<file path="src/rtl/nonconsec_seq_gen.sv">
// nonconsec_seq_gen: drives one a_o pulse, NUM_B gapped b_o pulses, then c_o.
// Stimulus source for the A/B/C non-consecutive repetition protocol.
`default_nettype none

module nonconsec_seq_gen #(
  parameter int          NUM_B = 3,
  parameter int          GAP_W = 4,
  parameter logic [15:0] SEED  = 16'hACE1
) (
  input  logic             clk,
  input  logic             rst,
  input  logic             start,
  input  logic [GAP_W-1:0] gap_cfg,
  input  logic             rand_en,
  input  logic [GAP_W-1:0] c_hold,
  output logic             a_o,
  output logic             b_o,
  output logic             c_o,
  output logic             busy,
  output logic             done,
  output logic [3:0]       b_cnt
);

  localparam logic [15:0]      SEED_EFF = (SEED == 16'h0000) ? 16'hACE1 : SEED;
  localparam logic [3:0]       LAST_B   = 4'(NUM_B - 1);
  localparam logic [GAP_W-1:0] ONE      = {{(GAP_W-1){1'b0}}, 1'b1};

  typedef enum logic [2:0] {
    S_IDLE = 3'd0,
    S_A    = 3'd1,
    S_GAP  = 3'd2,
    S_B    = 3'd3,
    S_C    = 3'd4,
    S_DONE = 3'd5
  } state_t;

  state_t           state_q, state_d;
  logic [GAP_W-1:0] cnt_q, cnt_d;
  logic [3:0]       b_cnt_q, b_cnt_d;
  logic [15:0]      lfsr_q, lfsr_d;
  logic [GAP_W-1:0] gap_q, gap_d;
  logic [GAP_W-1:0] hold_q, hold_d;
  logic             rand_q, rand_d;
  logic [GAP_W-1:0] gap_val;
  logic [15:0]      lfsr_step;

  always_comb begin
    gap_val   = rand_q ? (lfsr_q[GAP_W-1:0] & gap_q) : gap_q;
    lfsr_step = {1'b0, lfsr_q[15:1]} ^ (lfsr_q[0] ? 16'hB400 : 16'h0000);
  end

  always_comb begin
    state_d = state_q;
    cnt_d   = cnt_q;
    b_cnt_d = b_cnt_q;
    lfsr_d  = lfsr_q;
    gap_d   = gap_q;
    hold_d  = hold_q;
    rand_d  = rand_q;
    case (state_q)
      S_IDLE: begin
        if (start) begin
          gap_d   = gap_cfg;
          hold_d  = c_hold;
          rand_d  = rand_en;
          state_d = S_A;
        end
      end
      S_A: begin
        lfsr_d = lfsr_step;
        if (gap_val != '0) begin
          cnt_d   = gap_val - ONE;
          state_d = S_GAP;
        end else begin
          state_d = S_B;
        end
      end
      S_GAP: begin
        if (cnt_q == '0) state_d = S_B;
        else             cnt_d   = cnt_q - ONE;
      end
      S_B: begin
        // b_cnt shows pulses issued before this one; it steps on leaving B.
        if (b_cnt_q == LAST_B) begin
          if (hold_q != '0) begin
            b_cnt_d = b_cnt_q + 4'd1;
            cnt_d   = hold_q - ONE;
            state_d = S_C;
          end else begin
            b_cnt_d = 4'd0;
            state_d = S_DONE;
          end
        end else begin
          b_cnt_d = b_cnt_q + 4'd1;
          lfsr_d  = lfsr_step;
          if (gap_val != '0) begin
            cnt_d   = gap_val - ONE;
            state_d = S_GAP;
          end else begin
            state_d = S_B;
          end
        end
      end
      S_C: begin
        if (cnt_q == '0) begin
          b_cnt_d = 4'd0;
          state_d = S_DONE;
        end else begin
          cnt_d = cnt_q - ONE;
        end
      end
      S_DONE: begin
        b_cnt_d = 4'd0;
        state_d = S_IDLE;
      end
      default: state_d = S_IDLE;
    endcase
  end

  // Outputs are registered from the next state so they align with the state register.
  always_ff @(posedge clk or negedge rst) begin
    if (!rst) begin
      state_q <= S_IDLE;
      cnt_q   <= '0;
      b_cnt_q <= 4'd0;
      lfsr_q  <= SEED_EFF;
      gap_q   <= '0;
      hold_q  <= '0;
      rand_q  <= 1'b0;
      a_o     <= 1'b0;
      b_o     <= 1'b0;
      c_o     <= 1'b0;
      busy    <= 1'b0;
      done    <= 1'b0;
    end else begin
      state_q <= state_d;
      cnt_q   <= cnt_d;
      b_cnt_q <= b_cnt_d;
      lfsr_q  <= lfsr_d;
      gap_q   <= gap_d;
      hold_q  <= hold_d;
      rand_q  <= rand_d;
      a_o     <= (state_d == S_A);
      b_o     <= (state_d == S_B);
      c_o     <= ((state_d == S_B) && (b_cnt_d == LAST_B)) || (state_d == S_C);
      busy    <= (state_d == S_A) || (state_d == S_GAP) || (state_d == S_B) ||
                 (state_d == S_C);
      done    <= (state_d == S_DONE);
    end
  end

  assign b_cnt = b_cnt_q;

endmodule

`default_nettype wire

</file>
<file path="config.mk">
export PLATFORM = asap7
export DESIGN_NAME = nonconsec_seq_gen
export DESIGN_NICKNAME = d
export VERILOG_FILES = /design/src/rtl/nonconsec_seq_gen.sv
export SDC_FILE = /design/constraint.sdc
export NUM_CORES = 1
export LEC_CHECK = 0
export BUFFER_PORTS_ARGS = -buffer_cell BUFx2_ASAP7_75t_R
export CAP_MARGIN = 20
export CORE_MARGIN = 2
export CORE_UTILIZATION = 35
export CORNER = BC
export DETAILED_ROUTE_END_ITERATION = 12
export PLACE_DENSITY = 0.55
export SLEW_MARGIN = 20
export SYNTH_ARGS = -nofsm -noshare
export SYNTH_HDL_FRONTEND = slang
export SYNTH_SLANG_ARGS = --single-unit
</file>
<file path="constraint.sdc">
# times in ps, capacitances in fF
create_clock -name clk -period 320 [get_ports clk]
set_input_delay 64 -clock clk [delete_from_list [all_inputs] [get_ports clk]]
set_output_delay 64 -clock clk [all_outputs]
set_load 1 [all_outputs]
</file>
==> results.py, run 1 <==
metrics = {
    "worst_setup_path": {
        "critical_path_class": "register to register",
        "critPathSlowestCell": "DFFASRHQNx1",
        "cp.required_ps": 350,
        "r2r_end": "busy$_DFF_PN0_",
        "cp_cell_sequence": "INVx5 > AND4x2 > NOR2x2 > AO21x1 > NOR2x1 > AO211x2",
        "endpoint_kind": "register",
        "crit_buf_inv": 1,
        "reg2reg_depth": 6,
        "regToRegStartpoint": "state_q[1]$_DFF_PN0_",
        "cp.arrival_ps": 255,
        "slowest_delay_ps": 72,
        "path_delay_family": "simple AND/OR/NAND/NOR gates",
        "start_kind": "register",
        "cp_max_fo": 16,
        "rrSetupSlack_ps": 95,
    },
    "clocking": {
        "cts_tree": "built",
        "cts_setup_buffers": 0,
        "clk_pin_slew_ps": 30,
        "numCtsBuffers": 5,
        "clockBufferDepth": 2,
        "clock-root-buffer": "BUFx2",
        "cts-resized-gates": 0,
        "cts_hold_buf": 0,
        "insertion_delay_ps": 41,
        "htreeDepth": 2,
        "cts_sinks": 41,
    },
    "routing": {
        "wl_m4_um": 34,
        "routed_wl_um": 566,
        "wl_per_cell_um": 1.64,
        "vias": 2072,
        "drt_iter0_markers": 40,
        "wl_m2_um": 257,
        "wl_m3_um": 261,
        "drt_pass1_iterations": 2,
        "ant_nets": 0,
        "via_per_inst": 6.01,
        "drcViolationCount": 0,
    },
    "synth": {
        "synth_cell_types": 41,
        "yosys_warnings": 1,
        "synth_seq_cells": 41,
        "syn_inst": 219,
        "syn_avg_cell_area_um2": 0.152,
        "ys_seq_area_share_pct": 46.7,
        "synth_area_um2": 33.3,
    },
    "global_route": {
        "grt_pass1_vias": 1924,
        "grt_max_degree": 42,
        "grt_pass1_wl_um": 951,
        "grt_usage_pct": 3.76,
        "overflow": 0,
    },
    "finish": {
        "finish.utilization_pct": 41.7,
        "drive_gt1_share_pct": 29.8,
        "antenna_cells": 0,
        "nets": 286,
        "synthToLayoutAreaGrowth_pct": 14.5,
    },
    "hold_path": {
        "hold_path.class": "primary input to register",
        "whs_path_depth": 2,
        "min_to": "gap_q[1]$_DFFE_PN0P_",
        "hold_start": "gap_cfg[1]",
    },
    "die": {
        "die_y_um": 13.7,
        "io_pins": 21,
        "fp-row-count": 35,
        "start_util_pct": 36.4,
        "core_area_um2": 91.3,
        "die_w_um": 13.7,
        "fp.dieArea_um2": 189,
    },
    "sta": {
        "clock_skew_ps": 4.28,
        "setup_violations": 0,
        "rsz0062_at_grt": "no",
        "finalSetupTns_ps": 0,
        "tightest_slew_ps": 147,
        "period_needed_ps": 225,
        "hold_viol": 0,
        "relSlewSlack_pct": 54.1,
        "maxSlewViolCount": 0,
        "fin_crit_sh_pct": 70.4,
        "max_clock_freq_ghz": 4.44,
    },
    "place": {
        "gp_congestion": 0.555,
        "io_buffers": 20,
        "hpwl_um": 405,
    },
    "power": {
        "vdd_drop_max_v": 0.00437,
        "power_leakage_nw": 18.4,
        "p_comb_share_pct": 48.0,
        "cellInternalPower_mw": 0.591,
        "clkPwrFrac_pct": 11.8,
        "p_seq_share_pct": 40.2,
        "powerDensity_mw_per_mm2": 25400,
        "swShare_pct": 38.8,
        "switchingPower_mw": 0.375,
    },
    "run_status": {
        "outcome": "finished clean",
    },
    "run": {
        "max-cap-violations": 0,
    },
}
## worst max-delay path by stage
stage,startpoint,end,cells past startpoint
finish,state_q[1]$_DFF_PN0_,busy$_DFF_PN0_,6
global route,state_q[0]$_DFF_PN0_,busy$_DFF_PN0_,6
CTS,state_q[1]$_DFF_PN0_,busy$_DFF_PN0_,6
detailed placement,state_q[1]$_DFF_PN0_,busy$_DFF_PN0_,6
global placement,state_q[1]$_DFF_PN0_,busy$_DFF_PN0_,6
floorplan,state_q[0]$_DFF_PN0_,c_o$_DFF_PN0_,7
## cells in the final DEF, fill, tap and decap left out, types with 3 or more instances in the layout
cell type	instances
NAND2x1	13
BUFx2	25
XNOR2x2	4
NOR2x1	9
TIEHIx1	41
AND3x1	9
OA211x2	3
XOR2x2	4
AND4x1	3
AND2x2	18
INVx1	20
AO32x1	3
AO21x1	24
OR2x2	3
OA21x2	7
OAI21x1	3
DFFASRHQNx1	41
AOI21x1	15
## Yosys cell counts
library cell | instances | share of area [%]
AND2x2 | 18 | 4.7
AND3x1 | 9 | 2.4
AND3x4 | 1 | 0.61
AND4x1 | 3 | 0.92
AND4x2 | 1 | 0.35
AND5x1 | 2 | 0.70
AND5x2 | 1 | 0.88
AO211x2 | 1 | 0.70
AO21x1 | 24 | 6.3
AO21x2 | 1 | 0.31
AO221x1 | 2 | 0.88
AO22x1 | 2 | 0.79
AO32x1 | 3 | 1.1
AO32x2 | 1 | 0.39
AOI211x1 | 2 | 1.1
AOI21x1 | 15 | 5.3
AOI22x1 | 1 | 0.44
BUFx2 | 5 | 1.1
BUFx3 | 4 | 1.1
BUFx4f | 1 | 0.35
BUFx6f | 3 | 1.3
DFFASRHQNx1 | 41 | 47
INVx1 | 20 | 2.6
INVx2 | 2 | 0.35
INVx5 | 1 | 0.31
NAND2x1 | 13 | 3.4
NAND2x2 | 1 | 0.44
NAND3x1 | 1 | 0.48
NOR2x1 | 9 | 2.4
NOR2x2 | 2 | 0.88
NOR3x1 | 1 | 0.48
OA211x2 | 3 | 1.1
OA21x2 | 7 | 2.1
OA22x2 | 1 | 0.44
OA31x2 | 1 | 0.66
OAI21x1 | 3 | 1.1
OR2x2 | 3 | 0.79
OR3x1 | 1 | 0.26
TIEHIx1 | 1 | 0.13
XNOR2x2 | 4 | 1.9
XOR2x2 | 4 | 1.9
## power by group through the flow
stage	clock, mW	combinational, mW	sequential (mW)
after global routing	0.123	0.488	0.396
after global placement	0	0.463	0.396
final	0.114	0.464	0.389
after CTS	0.117	0.466	0.390
after detailed placement	0	0.465	0.395
after floorplan	0	0.466	0.366
## sequential cells by signal, indices dropped and copies added, names as in the netlist
register,count
rand_q,1
done,1
hold_q,4
lfsr_q,16
c_o,1
b_cnt,4
gap_q,4
cnt_q,4
busy,1
a_o,1
state_q,3
b_o,1
## logic make-up after synthesis
kind of cell           synth area share (%)
AO/OA/AOI/OAI                          22.5
AND/OR/NAND/NOR                        19.7
flip-flops                             46.7
buffers and inverters                  7.10
XOR/XNOR                               3.86
other                                 0.131
## worst reg2reg max path, stage delays in order, from the launching register on
cell and delay (ps):
DFFASRHQNx1 72, INVx5 17, AND4x2 35, NOR2x2 26, AO21x1 27, NOR2x1 15, AO211x2 24
## final cells by class
| class | count | area [µm²] |
|---|---|---|
| fill | 472 | 53.3 |
| sequential | 41 | 15.5 |
| multi-input combinational | 141 | 15.3 |
| tap | 70 | 2.04 |
| tie | 41 | 1.79 |
| timing repair buffer | 21 | 1.55 |
| inverter | 23 | 1.09 |
| clock buffer | 6 | 0.598 |
| clock inverter | 2 | 0.146 |
## through the flow
stage	cells	power (mW)	area, µm²	worst slack (ps)	hold WS [ps]
2_1_floorplan	259	0.831	35.0	119	37.5
3_3_place_gp	337	0.859	37.3	101	39.1
3_5_place_dp	337	0.860	37.3	99.5	39.2
4_1_cts	345	0.973	38.1	95.5	30.8
5_1_grt	345	1.01	38.1	84.4	28.5
6_report	345	0.967	38.1	94.7	31.9
## per-layer routing
layer / GRT usage [%] / share of wire [%]
M3: 6.69 / 46
M2: 9.14 / 45
M4: 1.40 / 6.0
M5: 1.22 / 2.3
M6: 0 / 0
M7: 0 / 0
(Power assumes the default switching activity.)
==> run 2, diff against run 1 <==
- ABC_AREA: not set -> 1
- clock period: 320 -> 210 ps (I/O delays scaled with it)
==> run 2 against run 1 <==
Net effect: first-iteration DRC count increased by 48%; design area increased by 15%; clock skew increased by 0.56 ps; sequential share of layout area decreased by 5.3 points.
==> results.py, run 2 <==
metrics = {
    "run_status": {
        "outcome": "finished clean",
    },
    "hold_path": {
        "hold_path.class": "primary input to asynchronous set/reset pin",
    },
    "power": {
        "swShare_pct": 46.8,
        "cellInternalPower_mw": 0.978,
        "power_leakage_nw": 20.9,
        "power.total_mw": 1.84,
        "p_seq_share_pct": 30.3,
        "p_comb_share_pct": 60.9,
        "powerDensity_mw_per_mm2": 42000,
        "clkPwrFrac_pct": 8.8,
        "vdd_drop_max_v": 0.00862,
        "switchingPower_mw": 0.859,
    },
    "finish": {
        "nets": 359,
        "largest_reg_flops": 16,
        "antenna_cells": 0,
        "final_cells": 422,
        "synthToLayoutAreaGrowth_pct": 20.7,
        "mostFrequentLayoutCells": "NOR2x1 (45), DFFASRHQNx1 (41), TIEHIx1 (41)",
        "drive_gt1_share_pct": 24.4,
        "regMostFlops": "lfsr_q",
        "layout_commonest_cell": "NOR2x1",
    },
    "worst_setup_path": {
        "critical_path_class": "register to register",
        "regToRegStartpoint": "state_q[2]$_DFF_PN0_",
        "rrSetupSlack_ps": 6,
        "start_kind": "register",
        "reg2reg_depth": 8,
        "cp.arrival_ps": 232,
        "cp_max_fo": 23,
        "cp.required_ps": 238,
        "r2r_end": "cnt_q[0]$_DFFE_PN0P_",
        "endpoint_kind": "register",
    },
    "synth": {
        "synth_cell_types": 25,
        "synth.most_common_cell": "NOR2x1",
        "async_flop_share_pct": 100,
        "synth_top_cell_area_share_pct": 42.9,
        "syn_avg_cell_area_um2": 0.136,
        "syn_inst": 267,
        "yosys_warnings": 1,
        "netlist_top_cells_count": "NOR2x1 (45), DFFASRHQNx1 (41), INVx1 (35), AO21x1 (30), NAND2x1 (26)",
        "yosys-top-cells-area": "DFFASRHQNx1 (43%), NOR2x1 (11%), AO21x1 (7.2%)",
        "synth_area_um2": 36.3,
        "synth_flop_cell": "DFFASRHQNx1",
        "yosysTopAreaCell": "DFFASRHQNx1",
        "synth_seq_cells": 41,
        "ys_seq_area_share_pct": 42.9,
    },
    "sta": {
        "fin_crit_sh_pct": 97.3,
        "hold_viol": 0,
        "period_needed_ps": 204,
        "finalSetupTns_ps": 0,
        "maxSlewViolCount": 0,
        "setup_violations": 0,
        "clock_skew_ps": 4.84,
        "max_clock_freq_ghz": 4.89,
        "tightest_slew_ps": 99.5,
        "relSlewSlack_pct": 68.9,
        "rsz0062_at_grt": "no",
    },
    "routing": {
        "vias": 2327,
        "drcViolationCount": 0,
        "drt_pass1_iterations": 3,
        "routed_wl_um": 616,
        "drt_iter0_markers": 59,
        "via_per_inst": 5.51,
        "ant_nets": 0,
        "wl_per_cell_um": 1.46,
    },
    "run": {
        "max-cap-violations": 0,
    },
    "place": {
        "dp.cells": 413,
        "io_buffers": 20,
        "hpwl_um": 486,
        "gp_congestion": 0.545,
    },
    "clocking": {
        "clk_pin_slew_ps": 33,
        "cts_tree": "built",
        "insertion_delay_ps": 42,
        "cts_sinks": 41,
        "cts_hold_buf": 0,
        "cts-resized-gates": 0,
        "htreeDepth": 2,
        "cts_setup_buffers": 0,
        "clockBufferDepth": 2,
        "clock-root-buffer": "BUFx2",
        "numCtsBuffers": 5,
    },
    "die": {
        "fp.dieArea_um2": 201,
        "core_area_um2": 101,
        "die_w_um": 14.2,
        "io_pins": 21,
        "start_util_pct": 35.9,
        "fp-row-count": 37,
        "die_y_um": 14.2,
    },
    "global_route": {
        "overflow": 0,
        "grt_usage_pct": 3.89,
        "grt_pass1_vias": 2074,
        "grt_max_degree": 24,
        "grt_pass1_wl_mm": 1.02,
    },
}
run 2: worst max path at each step:
stage / end / start / cells past startpoint
CTS: cnt_q[0]$_DFFE_PN0P_ / state_q[0]$_DFF_PN0_ / 7
finish: cnt_q[0]$_DFFE_PN0P_ / state_q[2]$_DFF_PN0_ / 8
global placement: lfsr_q[9]$_DFFE_PN0P_ / state_q[0]$_DFF_PN0_ / 7
detailed placement: lfsr_q[5]$_DFFE_PN1P_ / state_q[0]$_DFF_PN0_ / 7
floorplan: c_o$_DFF_PN0_ / b_cnt[1]$_DFF_PN0_ / 9
global route: lfsr_q[9]$_DFFE_PN0P_ / state_q[2]$_DFF_PN0_ / 8
run 2: cell type report:
cell class                      count  area [µm²]
Fill cell                         551        57.1
Multi-Input combinational cell    174        17.9
Sequential cell                    41        15.5
Timing Repair Buffer               42        3.50
Tap cell                           74        2.16
Inverter                           42        1.98
Tie cell                           41        1.79
Clock inverter                      3       0.510
Clock buffer                        5       0.365
run 2: power by group through the flow:
| stage | Clock (mW) | Combinational (mW) | Sequential [mW] |
|---|---|---|---|
| 2_1_floorplan | 0 | 0.928 | 0.569 |
| 5_1_grt | 0.176 | 1.18 | 0.565 |
| 4_1_cts | 0.169 | 1.12 | 0.559 |
| 3_3_place_gp | 0 | 1.12 | 0.567 |
| 3_5_place_dp | 0 | 1.12 | 0.567 |
| 6_report | 0.162 | 1.12 | 0.556 |
run 2: critical path: stages, from the launching register on:
cell	delay (ps)
DFFASRHQNx1	55
INVx2	14
NOR2x2	18
INVx2	13
AOI21x1	22
BUFx6f	24
NAND2x1	9
AO21x1	18
AOI21x1	8
run 2: metrics by stage:
stage	setup slack (ps)	util [%]	instance area, µm²	hold slack, ps
floorplan	11.9	-	38.0	16.2
global placement	14.5	42.4	42.8	41.4
detailed placement	11.0	42.4	42.8	41.3
CTS	4.97	43.3	43.7	5.66
global route	0.606	43.4	43.8	3.40
finish	5.68	43.4	43.8	4.07
run 2: cells by family (layout without fill, tap and decap cells):
group,Yosys count,in the layout,synth area share (%)
and+or+nand+nor,98,98,26.5
other,1,41,0.121
AOI/OAI and AO/OA,69,69,19.7
buffers and inverters,51,92,7.64
DFF,41,41,42.9
xor gates and xnor gates,7,7,3.10
run 2: per-layer routing:
metal / up-vias / share of wire (%) / wire (µm) / global-route usage (%)
M7: - / 0 / 0 / 0
M6: 0 / 0 / 0 / 0
M5: 0 / 2.8 / 17 / 1.06
M4: 15 / 5.8 / 36 / 1.30
M3: 62 / 46 / 282 / 7.06
M2: 1299 / 45 / 279 / 9.61
M1: 951 / - / - / -
==> run 3, diff against run 2 <==
- CORE_UTILIZATION: 35 -> 55
- PLACE_DENSITY: 0.55 -> 0.78
==> run 3 against run 2 <==
Net effect: via count about the same; routed wire length down 7.1%; non-clock buffer count shrank 3; largest cell class unchanged; maximum frequency increased by 2.1%; core utilization rose by 25 points; total power increased by 0.57%; sequential power increased by 0.7%; cell count decreased by 4.5%.
==> results.py, run 3 (synthesis results as in run 2) <==
metrics = {
    "routing": {
        "wl_per_cell_um": 1.42,
        "routed_wl_um": 572,
        "wl_m4_um": 61,
        "wl_m2_um": 218,
        "wl_m3_um": 284,
        "via_per_inst": 5.77,
        "ant_nets": 0,
        "drt_pass1_iterations": 3,
        "vias": 2325,
        "drt_iter0_markers": 53,
        "drcViolationCount": 0,
    },
    "die": {
        "io_pins": 21,
        "core_area_um2": 63.0,
        "fp.dieArea_um2": 147,
        "fp-row-count": 29,
        "die_y_um": 12.1,
        "start_util_pct": 57.6,
        "die_w_um": 12.1,
    },
    "place": {
        "pre_cts_slack_ps": 9.93,
        "gp_congestion": 0.542,
        "postPlaceCellArea_um2": 42.0,
        "hpwl_um": 468,
        "io_buffers": 20,
    },
    "sta": {
        "max_clock_freq_ghz": 5.00,
        "setup_slack_ps": 9.83,
        "clock_skew_ps": 5.49,
        "period_needed_ps": 200,
        "relSlewSlack_pct": 72.1,
        "setup_violations": 0,
        "fin_crit_sh_pct": 95.3,
        "rsz0062_at_grt": "no",
        "hold_viol": 0,
        "maxSlewViolCount": 0,
        "tightest_slew_ps": 89.3,
        "finalSetupTns_ps": 0,
    },
    "worst_setup_path": {
        "start_kind": "register",
        "critical_path_class": "register to register",
        "cp.arrival_ps": 227,
        "r2r_end": "cnt_q[3]$_DFFE_PN0P_",
        "path_delay_family": "simple AND/OR/NAND/NOR gates",
        "cp_max_fo": 6,
        "critPathSlowestCell": "DFFASRHQNx1",
        "slowest_delay_ps": 54,
        "cp_cell_sequence": "INVx2 > NOR2x2 > NAND2x2 > NOR2x2 > INVx2 > NAND2x2 > AND2x2 > AOI21x1",
        "rrSetupSlack_ps": 10,
        "cp.required_ps": 237,
        "regToRegStartpoint": "state_q[2]$_DFF_PN0_",
        "reg2reg_depth": 8,
        "endpoint_kind": "register",
        "crit_buf_inv": 2,
    },
    "finish": {
        "fill_cells": 359,
        "multi_input_area_um2": 17.9,
        "synthToLayoutAreaGrowth_pct": 18.4,
        "layout_commonest_cell": "NOR2x1",
        "antenna_cells": 0,
        "seq_area_um2": 15.5,
        "mostFrequentLayoutCells": "NOR2x1 (45), DFFASRHQNx1 (41), TIEHIx1 (41)",
        "largest_reg_flops": 16,
        "nets": 356,
        "regMostFlops": "lfsr_q",
        "drive_gt1_share_pct": 23.8,
        "stdcell_area_um2": 42.9,
    },
    "clocking": {
        "clockBufferDepth": 2,
        "cts_sinks": 41,
        "cts-resized-gates": 0,
        "clk_pin_slew_ps": 29,
        "htreeDepth": 2,
        "cts_hold_buf": 0,
        "insertion_delay_ps": 42,
        "cts_tree": "built",
        "clock-root-buffer": "BUFx2",
        "cts_setup_buffers": 0,
        "numCtsBuffers": 5,
    },
    "global_route": {
        "grt_usage_pct": 4.99,
        "grt_max_degree": 25,
        "grt_pass1_vias": 2195,
        "grt_pass1_wl_um": 990,
        "overflow": 0,
    },
    "power": {
        "p_seq_share_pct": 30.3,
        "swShare_pct": 46.0,
        "vdd_drop_max_v": 0.00857,
        "power.total_mw": 1.85,
        "power_leakage_nw": 20.8,
        "cellInternalPower_mw": 0.997,
        "clkPwrFrac_pct": 9.7,
        "p_comb_share_pct": 60.0,
        "switchingPower_mw": 0.850,
        "powerDensity_mw_per_mm2": 43000,
    },
    "run_status": {
        "outcome": "finished clean",
    },
    "hold_path": {
        "hold_path.class": "primary input to asynchronous set/reset pin",
    },
    "run": {
        "max-cap-violations": 0,
    },
}
-- run 3: layout make-up --
type	instances	area share (%)
Multi-Input combinational cell	174	41.7
Sequential cell	41	36.2
Timing Repair Buffer	39	7.54
Inverter	42	4.62
Tie cell	41	4.18
Tap cell	58	3.94
Clock buffer	6	1.39
Clock inverter	2	0.441
-- run 3: through the flow --
step	hold WS [ps]	instances	utilization, %
global placement	40.7	393	66.6
global route	7.32	403	68.2
CTS	9.42	401	67.9
finish	7.62	403	68.2
floorplan	16.2	307	-
detailed placement	41.6	393	66.6
-- run 3: worst max-delay path by stage --
stage / to / slack [ps] / from / depth (start not counted)
6_report: cnt_q[3]$_DFFE_PN0P_ / 10 / state_q[2]$_DFF_PN0_ / 8
5_1_grt: cnt_q[3]$_DFFE_PN0P_ / 3 / state_q[2]$_DFF_PN0_ / 8
4_1_cts: cnt_q[3]$_DFFE_PN0P_ / 5 / state_q[0]$_DFF_PN0_ / 7
3_5_place_dp: cnt_q[0]$_DFFE_PN0P_ / 10 / state_q[0]$_DFF_PN0_ / 7
3_3_place_gp: cnt_q[0]$_DFFE_PN0P_ / 13 / state_q[0]$_DFF_PN0_ / 7
2_1_floorplan: c_o$_DFF_PN0_ / 12 / b_cnt[1]$_DFF_PN0_ / 9
-- run 3: power groups by stage --
stage	sequential, mW	combinational [mW]	clock (mW)
6_report	0.560	1.11	0.179
5_1_grt	0.568	1.17	0.189
4_1_cts	0.566	1.10	0.181
3_5_place_dp	0.574	1.10	0
3_3_place_gp	0.571	1.09	0
2_1_floorplan	0.569	0.928	0
-- run 3: worst reg2reg max path, stage delays in order, from the launching register on --
cell	delay (ps)
DFFASRHQNx1	54
INVx2	16
NOR2x2	19
NAND2x2	26
NOR2x2	17
INVx2	14
NAND2x2	13
AND2x2	20
AOI21x1	8
-- run 3: metal layers --
layer  global-route usage, %  part of all wire (%)
M2                      10.9                    38
M7                         0                     0
M6                         0                     0
M3                      10.1                    50
M5                     0.992                   1.4
M4                      2.15                    11
